--- src/rtl/sd_spi_pkg.sv ---
`default_nettype none
// ============================================================================
//  Module   : sd_spi_pkg
//  Purpose  : Shared types, command indices, R1 bit positions and the CRC7
//             helper for the SD-card SPI-mode command engine.
//  Revision : 1.0  initial release
// ============================================================================
package sd_spi_pkg;

  typedef enum logic [2:0] {
    ST_INIT   = 3'd0,
    ST_IDLE   = 3'd1,
    ST_SEND   = 3'd2,
    ST_WAIT_R = 3'd3,
    ST_RECV   = 3'd4,
    ST_TRAIL  = 3'd5
  } sd_state_t;

  localparam logic [5:0] CMD_GO_IDLE       = 6'd0;
  localparam logic [5:0] CMD_SEND_IF_COND  = 6'd8;
  localparam logic [5:0] CMD_APP           = 6'd55;
  localparam logic [5:0] ACMD_SEND_OP_COND = 6'd41;
  localparam logic [5:0] CMD_READ_OCR      = 6'd58;

  // R1 response bit positions; bit 7 is always 0 in a valid R1.
  localparam int R1_IN_IDLE      = 0;
  localparam int R1_ERASE_RESET  = 1;
  localparam int R1_ILLEGAL_CMD  = 2;
  localparam int R1_CRC_ERR      = 3;
  localparam int R1_ERASE_SEQ    = 4;
  localparam int R1_ADDR_ERR     = 5;
  localparam int R1_PARAM_ERR    = 6;
  localparam int R1_START_BIT    = 7;

  // CRC7 (x^7 + x^3 + 1) over the 40 header bits, MSB first.
  function automatic logic [6:0] crc7(input logic [39:0] data);
    logic [6:0] crc;
    logic       fb;
    crc = 7'h00;
    for (int i = 39; i >= 0; i--) begin
      fb  = data[i] ^ crc[6];
      crc = {crc[5:0], 1'b0};
      if (fb) crc = crc ^ 7'h09;
    end
    return crc;
  endfunction

endpackage
`default_nettype wire

--- src/rtl/sd_spi_sck_gen.sv ---
`default_nettype none
// ============================================================================
//  Module   : sd_spi_sck_gen
//  Purpose  : Mode-0 SCK divider. Holds SCK low while not running; flags the
//             clk on which SCK rises and the clk after SCK falls.
//  Revision : 1.0  initial release
// ============================================================================
module sd_spi_sck_gen #(
  parameter int SLOW_HALF = 125,
  parameter int FAST_HALF = 2
) (
  input  logic clk,
  input  logic rst,
  input  logic run,
  input  logic fast,
  output logic sclk,
  output logic rise_pulse,
  output logic fall_pulse
);

  localparam int CNT_W = (SLOW_HALF > 1) ? $clog2(SLOW_HALF) : 1;

  logic [CNT_W-1:0] div_cnt;
  logic [CNT_W-1:0] half_m1;
  logic             terminal;

  assign half_m1    = fast ? CNT_W'(FAST_HALF - 1) : CNT_W'(SLOW_HALF - 1);
  assign terminal   = run && (div_cnt == half_m1);
  // Asserted on the very clk edge that drives SCK high: MISO sample point.
  assign rise_pulse = terminal && !sclk;

  // Half-period divider; fall_pulse is delayed one clk so MOSI moves after SCK falls.
  always_ff @(posedge clk or posedge rst) begin
    if (rst) begin
      div_cnt    <= '0;
      sclk       <= 1'b0;
      fall_pulse <= 1'b0;
    end else if (!run) begin
      div_cnt    <= '0;
      sclk       <= 1'b0;
      fall_pulse <= 1'b0;
    end else begin
      fall_pulse <= terminal && sclk;
      if (terminal) begin
        div_cnt <= '0;
        sclk    <= ~sclk;
      end else begin
        div_cnt <= div_cnt + 1'b1;
      end
    end
  end

endmodule
`default_nettype wire

--- src/rtl/sd_spi_cmd_engine.sv ---
`default_nettype none
// ============================================================================
//  Module   : sd_spi_cmd_engine
//  Purpose  : SD-card SPI-mode command engine: power-up dummy clocks, 48-bit
//             command framing, R1 / R3 / R7 capture with NCR timeout.
//  Options  : SD_SPI_CRC7_EN - compute CRC7 for every command; otherwise a
//             fixed CRC is used (valid for CMD0 / CMD8 only).
//  Revision : 1.0  initial release
// ============================================================================
module sd_spi_cmd_engine
  import sd_spi_pkg::*;
#(
  parameter int CLK_HZ        = 100000000,
  parameter int SLOW_HZ       = 400000,
  parameter int FAST_HZ       = 25000000,
  parameter int INIT_CLOCKS   = 80,
  parameter int NCR_MAX_BYTES = 8,
  parameter int TRAIL_CLOCKS  = 8
) (
  input  logic        clk,
  input  logic        rst,
  input  logic        fast_mode,
  input  logic        cmd_valid,
  output logic        cmd_ready,
  input  logic [5:0]  cmd_index,
  input  logic [31:0] cmd_arg,
  input  logic        resp_long,
  input  logic        keep_cs,
  output logic        resp_valid,
  output logic        resp_timeout,
  output logic [39:0] resp_data,
  output logic        sd_cclk,
  output logic        sd_cmd,
  input  logic        sd_data0,
  output logic        sd_cs
);

  localparam int SLOW_HALF = CLK_HZ / (2 * SLOW_HZ);
  localparam int FAST_HALF = CLK_HZ / (2 * FAST_HZ);
  localparam int NCR_W     = $clog2(NCR_MAX_BYTES + 1);
  localparam int INIT_W    = $clog2(INIT_CLOCKS + 1);

  sd_state_t         state, state_next;
  logic [47:0]       frame_sr;
  logic [5:0]        bit_cnt;
  logic [NCR_W-1:0]  ncr_cnt;
  logic [INIT_W-1:0] init_cnt;
  logic [39:0]       resp_sr;
  logic              long_q, keep_q, fast_q, timeout_q;
  logic              sck_run, accept, rise, fall;
  logic [6:0]        crc_sel;
  logic [47:0]       frame_new;
  logic [7:0]        byte_in;

  assign cmd_ready = (state == ST_IDLE);
  assign byte_in   = {resp_sr[6:0], sd_data0};
  assign frame_new = {2'b01, cmd_index, cmd_arg, crc_sel, 1'b1};

`ifdef SD_SPI_CRC7_EN
  assign crc_sel = crc7({2'b01, cmd_index, cmd_arg});
`else
  // Fixed CRC: SPI mode only checks it on CMD0 and CMD8.
  always_comb begin
    crc_sel = 7'h00;
    if (cmd_index == CMD_GO_IDLE)      crc_sel = 7'h4A;
    if (cmd_index == CMD_SEND_IF_COND) crc_sel = 7'h43;
  end
`endif

  sd_spi_sck_gen #(
    .SLOW_HALF (SLOW_HALF),
    .FAST_HALF (FAST_HALF)
  ) u_sck (
    .clk        (clk),
    .rst        (rst),
    .run        (sck_run),
    .fast       (fast_q && (state != ST_INIT)),
    .sclk       (sd_cclk),
    .rise_pulse (rise),
    .fall_pulse (fall)
  );

  // State register.
  always_ff @(posedge clk or posedge rst) begin
    if (rst) state <= ST_INIT;
    else     state <= state_next;
  end

  // Next-state decode, SCK enable and command accept strobe.
  always_comb begin
    state_next = state;
    sck_run    = 1'b0;
    accept     = 1'b0;
    case (state)
      ST_INIT: begin
        sck_run = 1'b1;
        if (fall && (init_cnt == INIT_W'(INIT_CLOCKS - 1))) state_next = ST_IDLE;
      end
      ST_IDLE: begin
        if (cmd_valid) begin
          accept     = 1'b1;
          state_next = ST_SEND;
        end
      end
      ST_SEND: begin
        sck_run = 1'b1;
        if (fall && (bit_cnt == 6'd47)) state_next = ST_WAIT_R;
      end
      ST_WAIT_R: begin
        sck_run = 1'b1;
        if (rise && (bit_cnt == 6'd7)) begin
          if (!byte_in[R1_START_BIT])
            state_next = long_q ? ST_RECV : ST_TRAIL;
          else if (ncr_cnt == NCR_W'(NCR_MAX_BYTES - 1))
            state_next = ST_TRAIL;
        end
      end
      ST_RECV: begin
        sck_run = 1'b1;
        if (rise && (bit_cnt == 6'd31)) state_next = ST_TRAIL;
      end
      ST_TRAIL: begin
        sck_run = 1'b1;
        if (fall && (bit_cnt == 6'(TRAIL_CLOCKS))) state_next = ST_IDLE;
      end
      default: state_next = ST_INIT;
    endcase
  end

  // Datapath: frame shifter, response capture, counters and pin registers.
  always_ff @(posedge clk or posedge rst) begin
    if (rst) begin
      frame_sr     <= '0;
      bit_cnt      <= '0;
      ncr_cnt      <= '0;
      init_cnt     <= '0;
      resp_sr      <= '0;
      long_q       <= 1'b0;
      keep_q       <= 1'b0;
      fast_q       <= 1'b0;
      timeout_q    <= 1'b0;
      sd_cs        <= 1'b1;
      sd_cmd       <= 1'b1;
      resp_valid   <= 1'b0;
      resp_timeout <= 1'b0;
      resp_data    <= '0;
    end else begin
      resp_valid <= 1'b0;
      case (state)
        ST_INIT: begin
          sd_cs  <= 1'b1;
          sd_cmd <= 1'b1;
          if (fall) init_cnt <= init_cnt + 1'b1;
        end
        ST_IDLE: begin
          if (accept) begin
            frame_sr  <= {frame_new[46:0], 1'b0};
            sd_cmd    <= frame_new[47];
            sd_cs     <= 1'b0;
            long_q    <= resp_long;
            keep_q    <= keep_cs;
            fast_q    <= fast_mode;
            timeout_q <= 1'b0;
            bit_cnt   <= '0;
            ncr_cnt   <= '0;
            resp_sr   <= '0;
          end
        end
        ST_SEND: begin
          if (fall) begin
            if (bit_cnt == 6'd47) begin
              sd_cmd  <= 1'b1;
              bit_cnt <= '0;
            end else begin
              sd_cmd   <= frame_sr[47];
              frame_sr <= {frame_sr[46:0], 1'b0};
              bit_cnt  <= bit_cnt + 1'b1;
            end
          end
        end
        ST_WAIT_R: begin
          sd_cmd <= 1'b1;
          if (rise) begin
            resp_sr <= {32'h0, byte_in};
            if (bit_cnt == 6'd7) begin
              bit_cnt <= '0;
              if (byte_in[R1_START_BIT]) begin
                ncr_cnt <= ncr_cnt + 1'b1;
                if (ncr_cnt == NCR_W'(NCR_MAX_BYTES - 1)) begin
                  timeout_q <= 1'b1;
                  resp_sr   <= long_q ? 40'hFF_0000_0000 : 40'h00_0000_00FF;
                end
              end
            end else begin
              bit_cnt <= bit_cnt + 1'b1;
            end
          end
        end
        ST_RECV: begin
          if (rise) begin
            resp_sr <= {resp_sr[38:0], sd_data0};
            bit_cnt <= (bit_cnt == 6'd31) ? 6'd0 : bit_cnt + 1'b1;
          end
        end
        ST_TRAIL: begin
          sd_cmd <= 1'b1;
          if (rise) bit_cnt <= bit_cnt + 1'b1;
          if (fall && (bit_cnt == 6'(TRAIL_CLOCKS))) begin
            if (!keep_q) sd_cs <= 1'b1;
            resp_valid   <= 1'b1;
            resp_timeout <= timeout_q;
            resp_data    <= resp_sr;
          end
        end
        default: ;
      endcase
    end
  end

endmodule
`default_nettype wire
--- config.mk ---
export PLATFORM = asap7
export DESIGN_NAME = sd_spi_cmd_engine
export DESIGN_NICKNAME = d
export VERILOG_FILES = /design/src/rtl/sd_spi_pkg.sv /design/src/rtl/sd_spi_sck_gen.sv /design/src/rtl/sd_spi_cmd_engine.sv
export SDC_FILE = /design/constraint.sdc
export NUM_CORES = 1
export LEC_CHECK = 0
export ABC_AREA = 1
export BUFFER_PORTS_ARGS = -buffer_cell BUFx4_ASAP7_75t_R
export CORE_ASPECT_RATIO = 0.8
export CORE_MARGIN = 2
export CORE_UTILIZATION = 60
export CORNER = BC
export CTS_CLUSTER_DIAMETER = 25
export CTS_CLUSTER_SIZE = 16
export DETAILED_ROUTE_END_ITERATION = 10
export GPL_TIMING_DRIVEN = 0
export MAX_ROUTING_LAYER = M5
export PLACE_DENSITY = 0.82
export SLEW_MARGIN = 20
export SYNTH_ARGS = -nofsm -noshare
export SYNTH_HDL_FRONTEND = slang
export SYNTH_SLANG_ARGS = --single-unit
--- constraint.sdc ---
# times in ps, capacitances in fF
create_clock -name clk -period 555 [get_ports clk]
set_clock_uncertainty 15 [all_clocks]
set_input_delay 55.5 -clock clk [delete_from_list [all_inputs] [get_ports clk]]
set_output_delay 55.5 -clock clk [all_outputs]
set_load 5 [all_outputs]
--- asap7_excerpts/config.mk ---
# From asap7/config.mk (excerpt)
# A value set with ?= is a default, which the design's own settings replace.
export DONT_USE_CELLS          = *x1p*_ASAP7* *xp*_ASAP7*
export DONT_USE_CELLS          += SDF* ICG*
export IO_PLACER_H             ?= M4
export IO_PLACER_V             ?= M5
export MIN_ROUTING_LAYER       ?= M2
export MIN_CLK_ROUTING_LAYER   ?= M4
export MAX_ROUTING_LAYER       ?= M7
--- asap7_excerpts/tech.lef ---
# From asap7/lef/asap7_tech_1x_201209.lef (excerpt)
LAYER M1
  TYPE ROUTING ;
  DIRECTION VERTICAL ;
  PITCH 0.036 ;
  WIDTH 0.018 ;
END M1
LAYER M2
  TYPE ROUTING ;
  DIRECTION HORIZONTAL ;
  WIDTH 0.018 ;
  PITCH 0.045 0.036 ;
END M2
LAYER M3
  TYPE ROUTING ;
  DIRECTION VERTICAL ;
  PITCH 0.036 ;
  WIDTH 0.018 ;
END M3
LAYER M4
  TYPE ROUTING ;
  DIRECTION HORIZONTAL ;
  PITCH 0.048 ;
  WIDTH 0.024 ;
END M4
LAYER M5
  TYPE ROUTING ;
  DIRECTION VERTICAL ;
  PITCH 0.048 ;
  WIDTH 0.024 ;
END M5
LAYER M6
  TYPE ROUTING ;
  DIRECTION HORIZONTAL ;
  PITCH 0.064 ;
  WIDTH 0.032 ;
END M6
LAYER M7
  TYPE ROUTING ;
  DIRECTION VERTICAL ;
  PITCH 0.064 ;
  WIDTH 0.032 ;
  TYPE ROUTING ;
  DIRECTION VERTICAL ;
END M7
# From asap7/lef/asap7sc7p5t_28_R_1x_220121a.lef (excerpt)
SITE asap7sc7p5t
  CLASS CORE ;
  SIZE 0.054 BY 0.270 ;
END asap7sc7p5t
--- asap7_excerpts/setRC.tcl ---
# From asap7/setRC.tcl (excerpt)
# Resistance in kohm and capacitance in fF, per um of wire. Final timing uses extracted values instead.
set_layer_rc -layer M2 -resistance 4.62311E-02 -capacitance 1.84542E-01
set_layer_rc -layer M3 -resistance 3.63251E-02 -capacitance 1.53955E-01
set_layer_rc -layer M4 -resistance 2.03083E-02 -capacitance 1.89434E-01
set_layer_rc -layer M5 -resistance 1.93005E-02 -capacitance 1.71593E-01
set_layer_rc -layer M6 -resistance 1.18619E-02 -capacitance 1.76146E-01
set_layer_rc -layer M7 -resistance 1.25311E-02 -capacitance 1.47030E-01
set_wire_rc -signal -resistance 3.23151E-02 -capacitance 1.73323E-01
set_wire_rc -clock -resistance 5.13971E-02 -capacitance 1.44549E-01
--- asap7_excerpts/cells.lib ---
/* Parts of the Liberty data used for synthesis and timing (excerpt, values as in the source).
   Cells: for some kinds of gate, the type with the most instances after synthesis of run 1. It also
   covers part of the worst setup path after layout of run 1. Delay tables are given for some arcs
   of that path, cut to the rows and columns near its slews and loads. Further tables are examples,
   with their first few index points only. All files have the units and conditions of the first.
   Other cells, attributes and tables are omitted. */
/* asap7/lib/NLDM/asap7sc7p5t_INVBUF_RVT_FF_nldm_220122.lib.gz */
library (asap7sc7p5t_INVBUF_RVT_FF_nldm_211120) {
  delay_model : table_lookup;
  capacitive_load_unit (1,ff);
  leakage_power_unit : "1pW";
  time_unit : "1ps";
  voltage_unit : "1V";
  input_threshold_pct_fall : 50;
  input_threshold_pct_rise : 50;
  nom_temperature : 0;
  nom_voltage : 0.77;
  output_threshold_pct_fall : 50;
  output_threshold_pct_rise : 50;
  slew_lower_threshold_pct_fall : 10;
  slew_lower_threshold_pct_rise : 10;
  slew_upper_threshold_pct_fall : 90;
  slew_upper_threshold_pct_rise : 90;
  operating_conditions (PVT_0P77V_0C) {
    process : 1;
    temperature : 0;
    voltage : 0.77;
  }
  lu_table_template (delay_template_7x7_x1) {
    variable_1 : input_net_transition;
    variable_2 : total_output_net_capacitance;
  }
  cell (INVx1_ASAP7_75t_R) {
    area : 0.04374;
    leakage_power () {
      value : 32.6162;
    }
    pin (Y) {
      direction : output;
      function : "!A";
    }
    pin (A) {
      direction : input;
      capacitance : 0.683716;
    }
  }
  cell (INVx4_ASAP7_75t_R) {
    area : 0.08748;
    pin (Y) {
      direction : output;
      function : "!A";
      timing () {
        related_pin : "A";
        timing_sense : negative_unate;
        timing_type : combinational;
        cell_fall (delay_template_7x7_x1) {
          index_1 ("40, 80");
          index_2 ("5.76, 11.52");
          values ( \
            "12.7233, 18.5092", \
            "16.0549, 23.7121" \
          );
        }
      }
    }
    pin (A) {
      direction : input;
      capacitance : 2.5933;
    }
  }
}
/* asap7/lib/NLDM/asap7sc7p5t_SIMPLE_RVT_FF_nldm_211120.lib.gz */
library (asap7sc7p5t_SIMPLE_RVT_FF_nldm_250407) {
  lu_table_template (delay_template_7x7) {
    variable_1 : input_net_transition;
    variable_2 : total_output_net_capacitance;
  }
  power_lut_template (power_template_7x7) {
    variable_1 : input_transition_time;
    variable_2 : total_output_net_capacitance;
  }
  cell (NAND2x1_ASAP7_75t_R) {
    area : 0.08748;
    pin (Y) {
      direction : output;
      function : "(!A) + (!B)";
      timing () {
        related_pin : "B";
        timing_sense : negative_unate;
        timing_type : combinational;
        cell_fall (delay_template_7x7) {
          index_1 ("10, 20, 40");
          index_2 ("0.72, 1.44");
          values ( \
            "6.2146, 8.04685", \
            "7.52647, 9.95867", \
            "9.01385, 12.2779" \
          );
        }
      }
    }
    pin (A) {
      direction : input;
      capacitance : 1.07898;
    }
    pin (B) {
      direction : input;
      capacitance : 1.08055;
    }
  }
  cell (NAND2x2_ASAP7_75t_R) {
    area : 0.1458;
    pin (Y) {
      direction : output;
      function : "(!A) + (!B)";
      timing () {
        related_pin : "B";
        timing_sense : negative_unate;
        timing_type : combinational;
        cell_rise (delay_template_7x7) {
          index_1 ("40, 80");
          index_2 ("2.88, 5.76, 11.52");
          values ( \
            "17.103, 22.9483, 32.1045", \
            "23.1983, 30.8732, 42.9056" \
          );
        }
      }
    }
    pin (A) {
      direction : input;
      capacitance : 2.09909;
    }
    pin (B) {
      direction : input;
      capacitance : 2.22176;
    }
  }
  cell (NOR2x1_ASAP7_75t_R) {
    area : 0.08748;
    cell_leakage_power : 45.8729;
    leakage_power () {
      value : 45.8729;
    }
    pin (Y) {
      direction : output;
      function : "(!A * !B)";
      timing () {
        related_pin : "B";
        timing_sense : negative_unate;
        timing_type : combinational;
        cell_rise (delay_template_7x7) {
          index_1 ("5, 10, 20, 40");
          index_2 ("0.72, 1.44, 2.88, 5.76, 11.52");
          values ( \
            "5.97304, 7.93538, 11.7201, 19.1487, 33.8854", \
            "7.35075, 9.4301, 13.2457, 20.7021, 35.4657", \
            "9.11875, 11.9025, 16.3684, 23.8618, 38.6546", \
            "11.4874, 15.1058, 20.9371, 30.0901, 45.1159" \
          );
        }
      }
      internal_power () {
        related_pin : "B";
        rise_power (power_template_7x7) {
          index_1 ("5, 10, 20");
          index_2 ("0.72, 1.44, 2.88");
          values ( \
            "0.582777, 0.596245, 0.607077", \
            "0.567803, 0.578972, 0.593691", \
            "0.565157, 0.570824, 0.580211" \
          );
        }
      }
    }
    pin (A) {
      direction : input;
      capacitance : 1.08944;
    }
    pin (B) {
      direction : input;
      capacitance : 1.10419;
    }
  }
}
/* asap7/lib/NLDM/asap7sc7p5t_SEQ_RVT_FF_nldm_220123.lib */
library (asap7sc7p5t_SEQ_RVT_FF_nldm_220123) {
  lu_table_template (delay_template_7x7) {
    variable_1 : input_net_transition;
    variable_2 : total_output_net_capacitance;
  }
  power_lut_template (passive_power_template_7x1) {
    variable_1 : input_transition_time;
  }
  cell (DFFASRHQNx1_ASAP7_75t_R) {
    area : 0.37908;
    leakage_power () {
      value : 190.671;
    }
    pin (QN) {
      direction : output;
      function : "IQN";
      timing () {
        related_pin : "CLK";
        timing_sense : non_unate;
        timing_type : rising_edge;
        cell_rise (delay_template_7x7) {
          index_1 ("10, 20, 40");
          index_2 ("2.88, 5.76, 11.52");
          values ( \
            "47.8334, 57.5094, 74.0094", \
            "50.5411, 60.2201, 76.7139", \
            "54.4694, 64.1477, 80.6348" \
          );
        }
      }
    }
    pin (CLK) {
      direction : input;
      capacitance : 0.503152;
      internal_power () {
        when : "(!D * !RESETN * !SETN * !QN)";
        rise_power (passive_power_template_7x1) {
          index_1 ("5, 10, 20");
          values ( \
            "0.3345, 0.32966, 0.324972" \
          );
        }
      }
    }
    pin (D) {
      direction : input;
      capacitance : 0.623429;
    }
    pin (RESETN) {
      direction : input;
      capacitance : 0.802909;
    }
    pin (SETN) {
      direction : input;
      capacitance : 1.16446;
    }
    ff (IQN,IQNN) {
      clear : "!SETN";
      clocked_on : "CLK";
      next_state : "!D";
      preset : "!RESETN";
    }
  }
}
# Yosys cells after proc, flatten, opt, wreduce, memory -nomap -nowiden
# Index checks and enable logic that the tools add are counted.
# Widths: inputs -> output; s select.
# classes
add_sub_neg	4
eq_ne	31
n_mux	61
n_bitwise	1
reduce_logical	32
# op_table
op	count
$mux 40	7
$mux 48	3
$pmux 40 s3	1
$pmux 48 s2	1
$mux 6	8
$mux 7	5
$ne 2x2->1 const B	15
$pmux 6 s5	1
$mux 3	8
$mux 1	18
$pmux 3 s6	1
$mux 4	4
$add 7x1->7 const B	2
$eq 6x4->1 const B	2
$reduce_and 4->1	3
$reduce_and 6->1	2
$reduce_bool 3->1	4
$logic_and 1x1->1	9
$pmux 4 s2	1
$eq 7x7->1	1
$eq 7x7->1 const B	1
$reduce_and 7->1	1
$add 6x1->6 const B	1
$eq 3x2->1 const B	2
other kinds (22)	28
# totals
register_bits	165
out_inout_bits	46

# Longest topological paths before layout
# Gate-level depths: netlist of run 1.
# logic_depth
word_depth	9
ltp_mapped	11
depth_no_buf	11

# Modules after synthesis
# A second synthesis of run 1 with hierarchy kept.
# hier_totals
cells_unflattened	892
hier_area_um2	127.940
# by_module_without_submodules
mod	n_inst	cells_per_inst	area_each_um2
sd_spi_cmd_engine	1	836	119.877
sd_spi_sck_gen	1	56	8.063

# Worst setup path before layout of run 1
# OpenSTA, ideal clock, no wires.
# synth_path
path_type	reg2reg
from	reg state[1]
to	reg state[0]
setup_ps	15.0
arrival_ps	236.7
slack_ps	288.3
stages_incl_launch_ff	10
path_cell_list	DFFASRHQNx1 > INVx4 > NAND2x1 > NOR2x1 > NOR2x1 > INVx1 > AOI21x1 > BUFx3 > NAND3x1 > NAND2x1
# synth_via
elab_chain_cells	9
word_cells_on_any_way	25
# synth_lines
item	line	source
start: declaration	sd_spi_cmd_engine.sv:43	sd_state_t state, state_next;
start signal: assignment	sd_spi_cmd_engine.sv:86	else state <= state_next;
$reduce_bool 3->1	sd_spi_cmd_engine.sv:77	.fast (fast_q && (state != ST_INIT)),
$logic_and 1x1->1	sd_spi_cmd_engine.sv:77	
$mux 7	sd_spi_sck_gen.sv:27	assign half_m1 = fast ? CNT_W'(FAST_HALF - 1) : CNT_W'(SLOW_HALF - 1);
$eq 7x7->1	sd_spi_sck_gen.sv:28	assign terminal = run && (div_cnt == half_m1);
$logic_and 1x1->1	sd_spi_sck_gen.sv:28	
$logic_and 1x1->1	sd_spi_sck_gen.sv:30	assign rise_pulse = terminal && !sclk;
$logic_and 1x1->1 (on tied branches)	sd_spi_cmd_engine.sv:120, sd_spi_cmd_engine.sv:111	
$ne 2x2->1 (no source line)	--	
$reduce_and 7->1 (no source line)	--	
# Several ways; a longest one is shown, not always the timed one.
# A chain may end at the register's enable or synchronous reset.

# Final worst setup path of run 1
# Ends and elaborated chain as after synthesis.

# Cells and area after synthesis of run 1, for the excerpt's cell types
# synth_cells_by_type
cell	count	area_um2
DFFASRHQNx1	164	62.169
NOR2x1	157	13.734
INVx1	139	6.080
NAND2x1	81	7.086
NAND2x2	5	0.729
INVx4	2	0.175
other types (28)	408	42.092
total	956	132.066

# Slew, load and delay along the final worst setup path of run 1
# Extracted parasitics: loads include the wires, and delays are computed at the effective capacitance, not at the whole load.
# layout_launch
path_type	reg2reg
launch_clock_arrival_ps	61.6
# layout_arcs
cell	pins	edge_in_out	wire_delay_in_ps	in_slew_ps	load_cap_fF	arc_delay_ps
DFFASRHQNx1	CLK -> QN	rise -> rise	0.0	12.7	10.18	70.4
INVx4	A -> Y	rise -> fall	0.6	72.2	11.52	21.2
NAND2x1	B -> Y	fall -> rise	1.9	32.2	4.75	25.8
NOR2x1	B -> Y	rise -> fall	0.5	40.2	10.14	38.8
NAND2x2	B -> Y	fall -> rise	0.4	66.7	8.43	32.6
NOR2x1	B -> Y	rise -> fall	0.2	43.1	1.32	14.2
NOR2x1	B -> Y	fall -> rise	0.1	16.4	1.41	10.9
NAND2x1	B -> Y	rise -> fall	0.2	14.0	1.16	8.0
NOR2x1	B -> Y	fall -> rise	0.1	10.3	6.71	22.7
NAND3x1	B -> Y	rise -> fall	0.9	43.8	1.19	11.7
NAND2x1	A -> Y	fall -> rise	0.1	15.1	0.74	10.9
# layout_capture
arrival_ps	333.9
t_required_ps	587.0
slack_ps	253.1

==> results of run 1 <==
sequential cells by signal, indices dropped and copies added (netlist names), 3 cells and up:
register       count
resp_sr           40
bit_cnt            6
u_sck.div_cnt      7
ncr_cnt            4
init_cnt           7
resp_data         40
state              3
frame_sr          47
worst max-delay path by stage:
stage,startpoint,end,slack [ps],depth (start not counted)
final,state[1]$_DFFE_PP0P_,state[0]$_DFFE_PP0P_,253,10
after detailed placement,state[1]$_DFFE_PP0P_,resp_sr[26]$_DFFE_PP0P_,259,10
after global routing,state[1]$_DFFE_PP0P_,resp_sr[2]$_DFFE_PP0P_,244,10
after CTS,state[1]$_DFFE_PP0P_,resp_sr[10]$_DFFE_PP0P_,257,10
after floorplan,rst,sd_cmd$_DFFE_PP1P_,58,1
after global placement,rst,sd_cs$_DFFE_PP1P_,-74,2
synthesized netlist by cell type (all sizes together), types with 5 or more instances:
cell | count | area, um^2
BUF | 48 | 4.37
NAND2 | 86 | 7.81
OA21 | 13 | 1.33
OR4 | 5 | 0.510
AOI21 | 23 | 2.68
NOR2 | 159 | 14.0
NAND3 | 9 | 1.44
AND2 | 16 | 1.40
AO21 | 137 | 12.1
AND3 | 16 | 1.40
INV | 145 | 6.52
DFFASRHQN | 164 | 62.2
OAI21 | 113 | 13.2
XOR2 | 7 | 1.12
area by class of cell:
class                           count  area (um^2)
Multi-Input combinational cell    598         59.0
Sequential cell                   164         62.2
Clock inverter                     11         1.75
Buffer                             48         4.37
Fill cell                        1148         56.0
Timing Repair Buffer               98         10.5
Clock buffer                       20         3.91
Tap cell                           96         2.80
Inverter                          145         6.55
Tie cell                          164         7.17
cell families (layout without fill, tap and decap cells):
logic type             count (synthesis)  after routing  share of synthesized area
other                                  1            164                   0.000331
XOR/XNOR                               9              9                     0.0109
buffers and inverters                193            322                     0.0825
AO/OA/AOI/OAI                        293            293                      0.230
flip-flops                           164            164                      0.471
AND/OR/NAND/NOR                      296            296                      0.206
cells in the final DEF, fill, tap and decap left out, drive strengths merged:
cell         n
OA211        1
DFFASRHQN  164
AO32         1
AO21       137
OR3          1
INV        153
BUF        166
NOR2       159
XNOR2        2
AOI22        1
AOI21       23
XOR2         7
AND2        16
TIEHI      164
AOI211       1
AND3        16
OAI22        3
OA21        13
AND4         2
NOR3         2
CKINVDC      3
OR4          5
NAND3        9
OAI21      113
NAND2       86
power breakdown:
| group | leakage, nW | internal, mW | switching [mW] | total [mW] |
|---|---|---|---|---|
| clock network | 4.59 | 0.211 | 0.186 | 0.398 |
| logic | 64.3 | 0.0165 | 0.0243 | 0.0409 |
| registers | 17.9 | 0.284 | 0 | 0.284 |
| total | 86.8 | 0.512 | 0.211 | 0.723 |
through the flow:
stage	util	power (mW)	cell area (um^2)	setup TNS, ps	setup WS (ps)
5_1_grt	0.739	0.742	158	0	244
3_3_place_gp	0.706	0.332	151	-140	-73.7
2_1_floorplan	-	0.317	139	0	57.8
6_report	0.739	0.723	158	0	253
3_5_place_dp	0.711	0.331	152	0	259
4_1_cts	0.739	0.726	158	0	257
per-layer routing:
| layer | vias to the layer above | part of all wire | GRT usage |
|---|---|---|---|
| M1 | 3423 | - | - |
| M2 | 4904 | 0.41 | 0.216 |
| M3 | 511 | 0.47 | 0.161 |
| M4 | 73 | 0.094 | 0.0211 |
| M5 | 0 | 0.023 | 0.0170 |
| M6 | 0 | 0 | - |
| M7 | - | 0 | - |
worst max-delay path: cells and delay by family (launching register included):
| kind | cells | cell delay (ps) |
|---|---|---|
| AND/OR/NAND/NOR | 9 | 175 |
| flip-flops | 1 | 70 |
| buffers and inverters | 1 | 21 |
==> metrics.cfg, run 1 <==
[placed_design]
hpwl_um=1860
gp_congestion=0.630
place_inst=1308
portBuffers=90

[global_route]
overflow=0
grt_first_pass_wirelength_um=4040
grt_start_max_net_pins=49
grt_pass1_vias=8160
track_usage=0.111

[finish]
n_antenna_cell=0
drive_gt1_frac=0.192
nets=1281
area_delta_synth_final_pct=19.8
layout.cells.non_filler=1344

[sta]
relSlewSlack=0.696
fmax_mhz=3310
period_share=0.544
rsz0062_at_grt=false
setup_violations=0
tightest_slew_ps=97.4
holdWs_ps=5.71
slew_violations=0
finalHoldViolations=0
min_period_ps=302

[worst_setup_path]
required_ps=587
path_class=register to register
crit_chain=INVx4 > NAND2x1 > NOR2x1 > NAND2x2 > NOR2x1 > NOR2x1 > NAND2x1 > NOR2x1 > NAND3x1 > NAND2x1
cpPeakStageDelay_ps=70
cp-end-kind=register
cpMostUsedCell=NOR2x1
slowest_stage=DFFASRHQNx1
worstPathMaxFanout=10
reg2reg_depth=10
cp-start-kind=register
arrival_ps=334
r2r-end=state[0]$_DFFE_PP0P_
r2r_setup_slack_ps=253
r2r_start=state[1]$_DFFE_PP0P_

[synthesis]
synth_area_um2=132
yosys_warnings=1
ys.flop_type=DFFASRHQNx1
syn-mean-instance-area_um2=0.138
netlist_instances=956
synth_cell_type_count=34
ys_seq_area_frac=0.471
synth_seq_cells=164
async_flop_share=1.00

[clock_tree]
root_buffer=BUFx4
cts_resized=0
ctsHoldBuffers=5
cts_setup_buffers=0
clkTransAtPathRegs_ps=15
clock_latency_ps=63
cts_tree=done
cts_buffers=17
cts-htree-levels=4
cts_sinks=164
clockBufferDepth=2

[min_path]
hold_class=primary input to async pin

[detailed_routing]
vias_per_cell=6.63
ant_nets=0
first_iter_violations=213
wire_per_inst_um=1.85
via_count=8911
drtPass1Iterations=4
wl_m4_um=233
wl_m2_um=1020
drc=0
dr_wl_m3_um=1180
postRouteWirelength_um=2490

[floorplan]
die_y_um=17.3
start_util=0.617
die_w_um=20.6
dieArea_um2=356
core-area_um2=214
rows=48
ios=91

[power_and_ir_drop]
power_leakage_nw=86.8
powerDensity_nw_per_um2=4570
irDropWorstVdd_mv=4.54

[job]
maxCapViolCount=0

[status]
status=finished, final reports clean

No activity file was read; power rests on OpenSTA's default activity.
==> inputs of run 2 (changes only) <==
--- a/config.mk
+++ b/config.mk
@@ -9,14 +9,14 @@
 export BUFFER_PORTS_ARGS = -buffer_cell BUFx4_ASAP7_75t_R
 export CORE_ASPECT_RATIO = 0.8
 export CORE_MARGIN = 2
-export CORE_UTILIZATION = 60
+export CORE_UTILIZATION = 54
 export CORNER = BC
 export CTS_CLUSTER_DIAMETER = 25
 export CTS_CLUSTER_SIZE = 16
 export DETAILED_ROUTE_END_ITERATION = 10
 export GPL_TIMING_DRIVEN = 0
 export MAX_ROUTING_LAYER = M5
-export PLACE_DENSITY = 0.82
+export PLACE_DENSITY = 0.78
 export SLEW_MARGIN = 20
 export SYNTH_ARGS = -nofsm -noshare
 export SYNTH_HDL_FRONTEND = slang
==> constraint.sdc (replaced) <==
# times in ps, capacitances in fF
create_clock -name clk -period 243 [get_ports clk]
set_clock_uncertainty 15 [all_clocks]
set_input_delay 24.3 -clock clk [delete_from_list [all_inputs] [get_ports clk]]
set_output_delay 24.3 -clock clk [all_outputs]
set_load 5 [all_outputs]
==> run 2 against run 1 <==
The flow now finishes with violations (negative setup slack); fmax up 21%; count of clock-buffer cells in the layout decreased by 1; clock power increased by 130%; combinational power grew to 3.2 times the previous value; flip-flop and latch count is the same.
==> metrics.cfg, run 2 (same netlist as run 1, synthesis figures left out) <==
[global_route]
track_usage=0.113
grt_first_pass_wirelength_um=4430
grt_start_max_net_pins=55
overflow=0
grt_pass1_vias=9070

[sta]
finalHoldViolations=0
holdWs_ps=2.17
period_share=1.02
rsz0062_at_grt=true
setup_violations=45
fmax_mhz=4020
relSlewSlack=0.561
tightest_slew_ps=140
setup_slack_ps=-5.85
min_period_ps=249
slew_violations=0

[placed_design]
place_area_um2=153
gp_congestion=0.616
portBuffers=90
hpwl_um=1860
place_inst=1313

[worst_setup_path]
cp-end-kind=register
r2r_start=state[2]$_DFFE_PP0P_
crit_start=state[2]$_DFFE_PP0P_
cp-start-kind=register
r2r_setup_slack_ps=-6
worstPathMaxFanout=10
path_class=register to register
path_delay_family=buffers and inverters
required_ps=276
crit_chain=BUFx3 > INVx3 > NAND2x2 > NOR2x1 > BUFx3 > INVx1 > OAI21x1 > NAND2x2 > BUFx6f > OAI21x1
crit_buf_inv=5
arrival_ps=282
slowest_stage=DFFASRHQNx1
cpPeakStageDelay_ps=45

[floorplan]
die_y_um=18.0
dieArea_um2=386
rows=51
core-area_um2=239
die_w_um=21.5
start_util=0.552
ios=91

[detailed_routing]
drtPass1Iterations=4
ant_nets=0
drc=0
vias_per_cell=6.55
wire_per_inst_um=1.85
postRouteWirelength_um=2820
first_iter_violations=235
via_count=9990

[finish]
nets=1455
largest_register_ff_count=47
drive_gt1_frac=0.311
largest-register=frame_sr
n_antenna_cell=0
layout_common_cells=DFFASRHQNx1, TIEHIx1, NOR2x1
final_area_um2=176
area_delta_synth_final_pct=33.2
layout.cells.non_filler=1525
top_regs=frame_sr (47), resp_data (40), resp_sr (40)

[power_and_ir_drop]
irDropWorstVdd_mv=4.45
power_leakage_nw=106
powerDensity_nw_per_um2=9530

[clock_tree]
clkTransAtPathRegs_ps=14
cts_buffers=17
clock_latency_ps=65
clockBufferDepth=2
cts_sinks=164
cts_tree=done
root_buffer=BUFx4
cts-htree-levels=4

[min_path]
hold_class=primary input to register
hp-start=sd_data0

[status]
status=finished with violations
violations=negative setup slack

[job]
maxCapViolCount=0

run 2: routing by layer:
layer	vias up	global-route usage	routed length, um
M6	0	-	0
M2	5533	0.211	1100
M7	-	-	0
M5	0	0.0202	72
M4	91	0.0201	266
M1	3768	-	-
M3	598	0.171	1380
run 2: path summary, 6_finish.rpt:
check	endpoint	cells past startpoint
setup / recovery	resp_sr[10]$_DFFE_PP0P_	10
hold / removal	resp_sr[0]$_DFFE_PP0P_	6
setup reg to reg	resp_sr[10]$_DFFE_PP0P_	10
hold reg to reg	frame_sr[6]$_DFFE_PP0P_	1
max in group asynchronous	sd_cmd$_DFFE_PP1P_	7
min in group asynchronous	resp_sr[20]$_DFFE_PP0P_	6
run 2: report_power, final:
part | total (mW) | leakage [nW] | internal [mW] | switching (mW)
Combinational | 0.130 | 83.3 | 0.0647 | 0.0657
Clock | 0.898 | 4.42 | 0.444 | 0.454
Sequential | 0.649 | 17.9 | 0.649 | 0
Total | 1.68 | 106 | 1.16 | 0.519
run 2: layout make-up:
| cell class | instances | area (um^2) |
|---|---|---|
| clock buffer | 19 | 3.51 |
| buffer | 48 | 5.45 |
| tie | 164 | 7.17 |
| tap | 102 | 2.97 |
| multi-input combinational | 598 | 60.8 |
| timing repair buffer | 272 | 24.7 |
| clock inverter | 13 | 2.62 |
| sequential | 164 | 62.2 |
| fill | 1187 | 63.5 |
| inverter | 145 | 6.60 |
run 2: tightest hold or removal path, delay by kind of cell:
family | cells | cell delay [ps]
AO/OA/AOI/OAI | 2 | 13
buffers and inverters | 4 | 54
run 2: per-stage QoR:
stage / utilization / total power, mW / setup slack [ps] / setup TNS [ps]
final: 0.735 / 1.68 / -5.85 / -127
after global routing: 0.735 / 1.72 / -11.7 / -560
after CTS: 0.717 / 1.68 / 1.51 / 0
after detailed placement: 0.640 / 0.754 / -52.3 / -5140
after global placement: 0.637 / 0.752 / -51.1 / -4949
after floorplan: - / 0.720 / -20.7 / -1639
run 2: repair_timing:
item	CTS	global route
hold buffers	112	6
gates resized for setup	19	31
pin swaps	11	64
endpoints found under the hold margin	103	6
gates cloned	3	4
setup endpoints to repair	148	134
setup buffers	34	21
==> inputs of run 3 (changes only) <==
--- a/config.mk
+++ b/config.mk
@@ -7,16 +7,18 @@
 export LEC_CHECK = 0
 export ABC_AREA = 1
 export BUFFER_PORTS_ARGS = -buffer_cell BUFx4_ASAP7_75t_R
+export CELL_PAD_IN_SITES_DETAIL_PLACEMENT = 1
+export CELL_PAD_IN_SITES_GLOBAL_PLACEMENT = 2
 export CORE_ASPECT_RATIO = 0.8
 export CORE_MARGIN = 2
-export CORE_UTILIZATION = 54
+export CORE_UTILIZATION = 37
 export CORNER = BC
 export CTS_CLUSTER_DIAMETER = 25
 export CTS_CLUSTER_SIZE = 16
 export DETAILED_ROUTE_END_ITERATION = 10
 export GPL_TIMING_DRIVEN = 0
 export MAX_ROUTING_LAYER = M5
-export PLACE_DENSITY = 0.78
+export PLACE_DENSITY_LB_ADDON = 0.1
 export SLEW_MARGIN = 20
 export SYNTH_ARGS = -nofsm -noshare
 export SYNTH_HDL_FRONTEND = slang
==> run 3 against run 2 <==
The flow still finishes with violations (negative setup slack); total power rose by 1.1%; wire length up 9.5%; sequential share of layout area fell by 0.26 points; critical path depth grew 1; flip-flop and latch count unchanged; largest cell class unchanged; highest routed layer unchanged.
==> metrics.cfg, run 3 (same netlist as run 1, synthesis figures left out) <==
[status]
status=finished with violations
violations=negative setup slack

[worst_setup_path]
crit_buf_inv=5
required_ps=277
arrival_ps=287
worstPathMaxFanout=9
cp-start-kind=register
path_delay_family=buffers and inverters
crit_chain=BUFx6f > BUFx6f > NAND2x2 > NOR2x2 > NAND2x2 > OA21x2 > OAI21x1 > INVx2 > BUFx12f > BUFx4 > AO21x1
cp-end-kind=register
cpPeakStageDelay_ps=48
path_class=register to register
slowest_stage=DFFASRHQNx1

[placed_design]
gp_congestion=0.604
place_area_um2=154
hpwl_um=2090
portBuffers=90

[sta]
rsz0062_at_grt=true
tightest_slew_ps=137
holdWs_ps=3.86
slew_violations=0
setup_violations=67
fmax_mhz=3960
min_period_ps=253
relSlewSlack=0.570
period_share=1.04
setup_slack_ps=-9.67
finalHoldViolations=0

[power_and_ir_drop]
p_clk_frac=0.538
p_seq_frac=0.383
pwr-share-comb=0.079
p_sw_uw=501
power_leakage_nw=108
swShare=0.296
powerDensity_nw_per_um2=9560
irDropWorstVdd_mv=5.44
fin_total_pwr_mw=1.70
p_int_mw=1.19

[detailed_routing]
first_iter_violations=153
drtPass1Iterations=2
drc=0
wire_per_inst_um=1.99
postRouteWirelength_um=3090
ant_nets=0
vias_per_cell=6.27
via_count=9732

[finish]
largest-register=frame_sr
top_regs=frame_sr (47), resp_data (40), resp_sr (40)
n_antenna_cell=0
layout_common_cells=DFFASRHQNx1, TIEHIx1, NOR2x1
area_delta_synth_final_pct=34.2
nets=1462
final_area_um2=177
drive_gt1_frac=0.313
largest_register_ff_count=47

[clock_tree]
clkTransAtPathRegs_ps=14
clock_latency_ps=65
cts_tree=done
clockBufferDepth=2
cts_sinks=164
root_buffer=BUFx4
cts_buffers=17
cts-htree-levels=4

[global_route]
grt_pass1_vias=9066
grt_start_max_net_pins=72
grt_first_pass_wirelength_um=4820
overflow=0
track_usage=0.0917

[floorplan]
start_util=0.381
core-area_um2=347
rows=61
die_w_um=25.1
dieArea_um2=525
die_y_um=20.9
ios=91

[min_path]
hold_class=primary input to register

[job]
maxCapViolCount=0

## run 3: changes by cell type in the layout (fill, tap and decap cells not counted), sizes merged
cell	before	now
CKINVDC	6	2
INV	152	155
BUF	339	347
## run 3: power by group through the flow
stage               clock (mW)  combinational, mW  sequential (mW)
finish                   0.911              0.134            0.649
global route             0.957              0.142            0.648
CTS                      0.927              0.133            0.650
detailed placement           0             0.0896            0.666
global placement             0             0.0849            0.669
floorplan                    0             0.0524            0.668
## run 3: final timing paths
| check | depth (start not counted) | to | startpoint | slack [ps] |
|---|---|---|---|---|
| hold reg to reg | 1 | frame_sr[7]$_DFFE_PP0P_ | frame_sr[6]$_DFFE_PP0P_ | 22 |
| hold / removal | 5 | frame_sr[17]$_DFFE_PP0P_ | cmd_arg[8] | 4 |
| setup reg to reg | 11 | frame_sr[31]$_DFFE_PP0P_ | state[1]$_DFFE_PP0P_ | -10 |
| min in group asynchronous | 7 | resp_data[30]$_DFFE_PP0P_ | rst | 12 |
| setup / recovery | 11 | frame_sr[31]$_DFFE_PP0P_ | state[1]$_DFFE_PP0P_ | -10 |
| max in group asynchronous | 8 | frame_sr[23]$_DFFE_PP0P_ | rst | 103 |
## run 3: layer usage
layer  part of all wire  wire length [um]  track usage  up-vias
M1                    -                 -            -     3783
M2                 0.46              1420        0.182     5548
M3                 0.46              1420        0.130      316
M4                0.057               176       0.0178       85
M5                0.024                75       0.0152        0
M6                    0                 0            -        0
M7                    0                 0            -        -
## run 3: repair_timing
action | 4_1_cts | 5_1_grt
hold buffers | 128 | 0
hold endpoints to repair | 134 | 0
setup buffers | 36 | 11
pin swaps | 54 | 15
gates resized for setup | 49 | 33
cloned | 8 | 4
setup endpoints to repair | 153 | 133
## run 3: stage by stage
step,utilization,TNS [ps],std cells,setup slack [ps]
3_3_place_gp,0.441,-5656,1331,-59.0
2_1_floorplan,-,-1639,1119,-20.7
3_5_place_dp,0.443,-5693,1333,-60.2
6_report,0.511,-318,1552,-9.67
4_1_cts,0.502,-280,1537,-7.14
5_1_grt,0.511,-949,1552,-14.9
## run 3: final cells by class
type / count / area, um^2
Tie cell: 164 / 7.17
Buffer: 48 / 6.42
Clock buffer: 20 / 3.89
Inverter: 145 / 6.65
Timing Repair Buffer: 279 / 25.3
Fill cell: 2430 / 170
Clock inverter: 12 / 1.55
Tap cell: 122 / 3.56
Sequential cell: 164 / 62.2
Multi-Input combinational cell: 598 / 60.5
## run 3: worst reg2reg max path, stage by stage, from the launching register on
cell,delay (ps)
DFFASRHQNx1,48
BUFx6f,19
BUFx6f,14
NAND2x2,11
NOR2x2,13
NAND2x2,10
OA21x2,19
OAI21x1,13
INVx2,17
BUFx12f,20
BUFx4,26
AO21x1,14
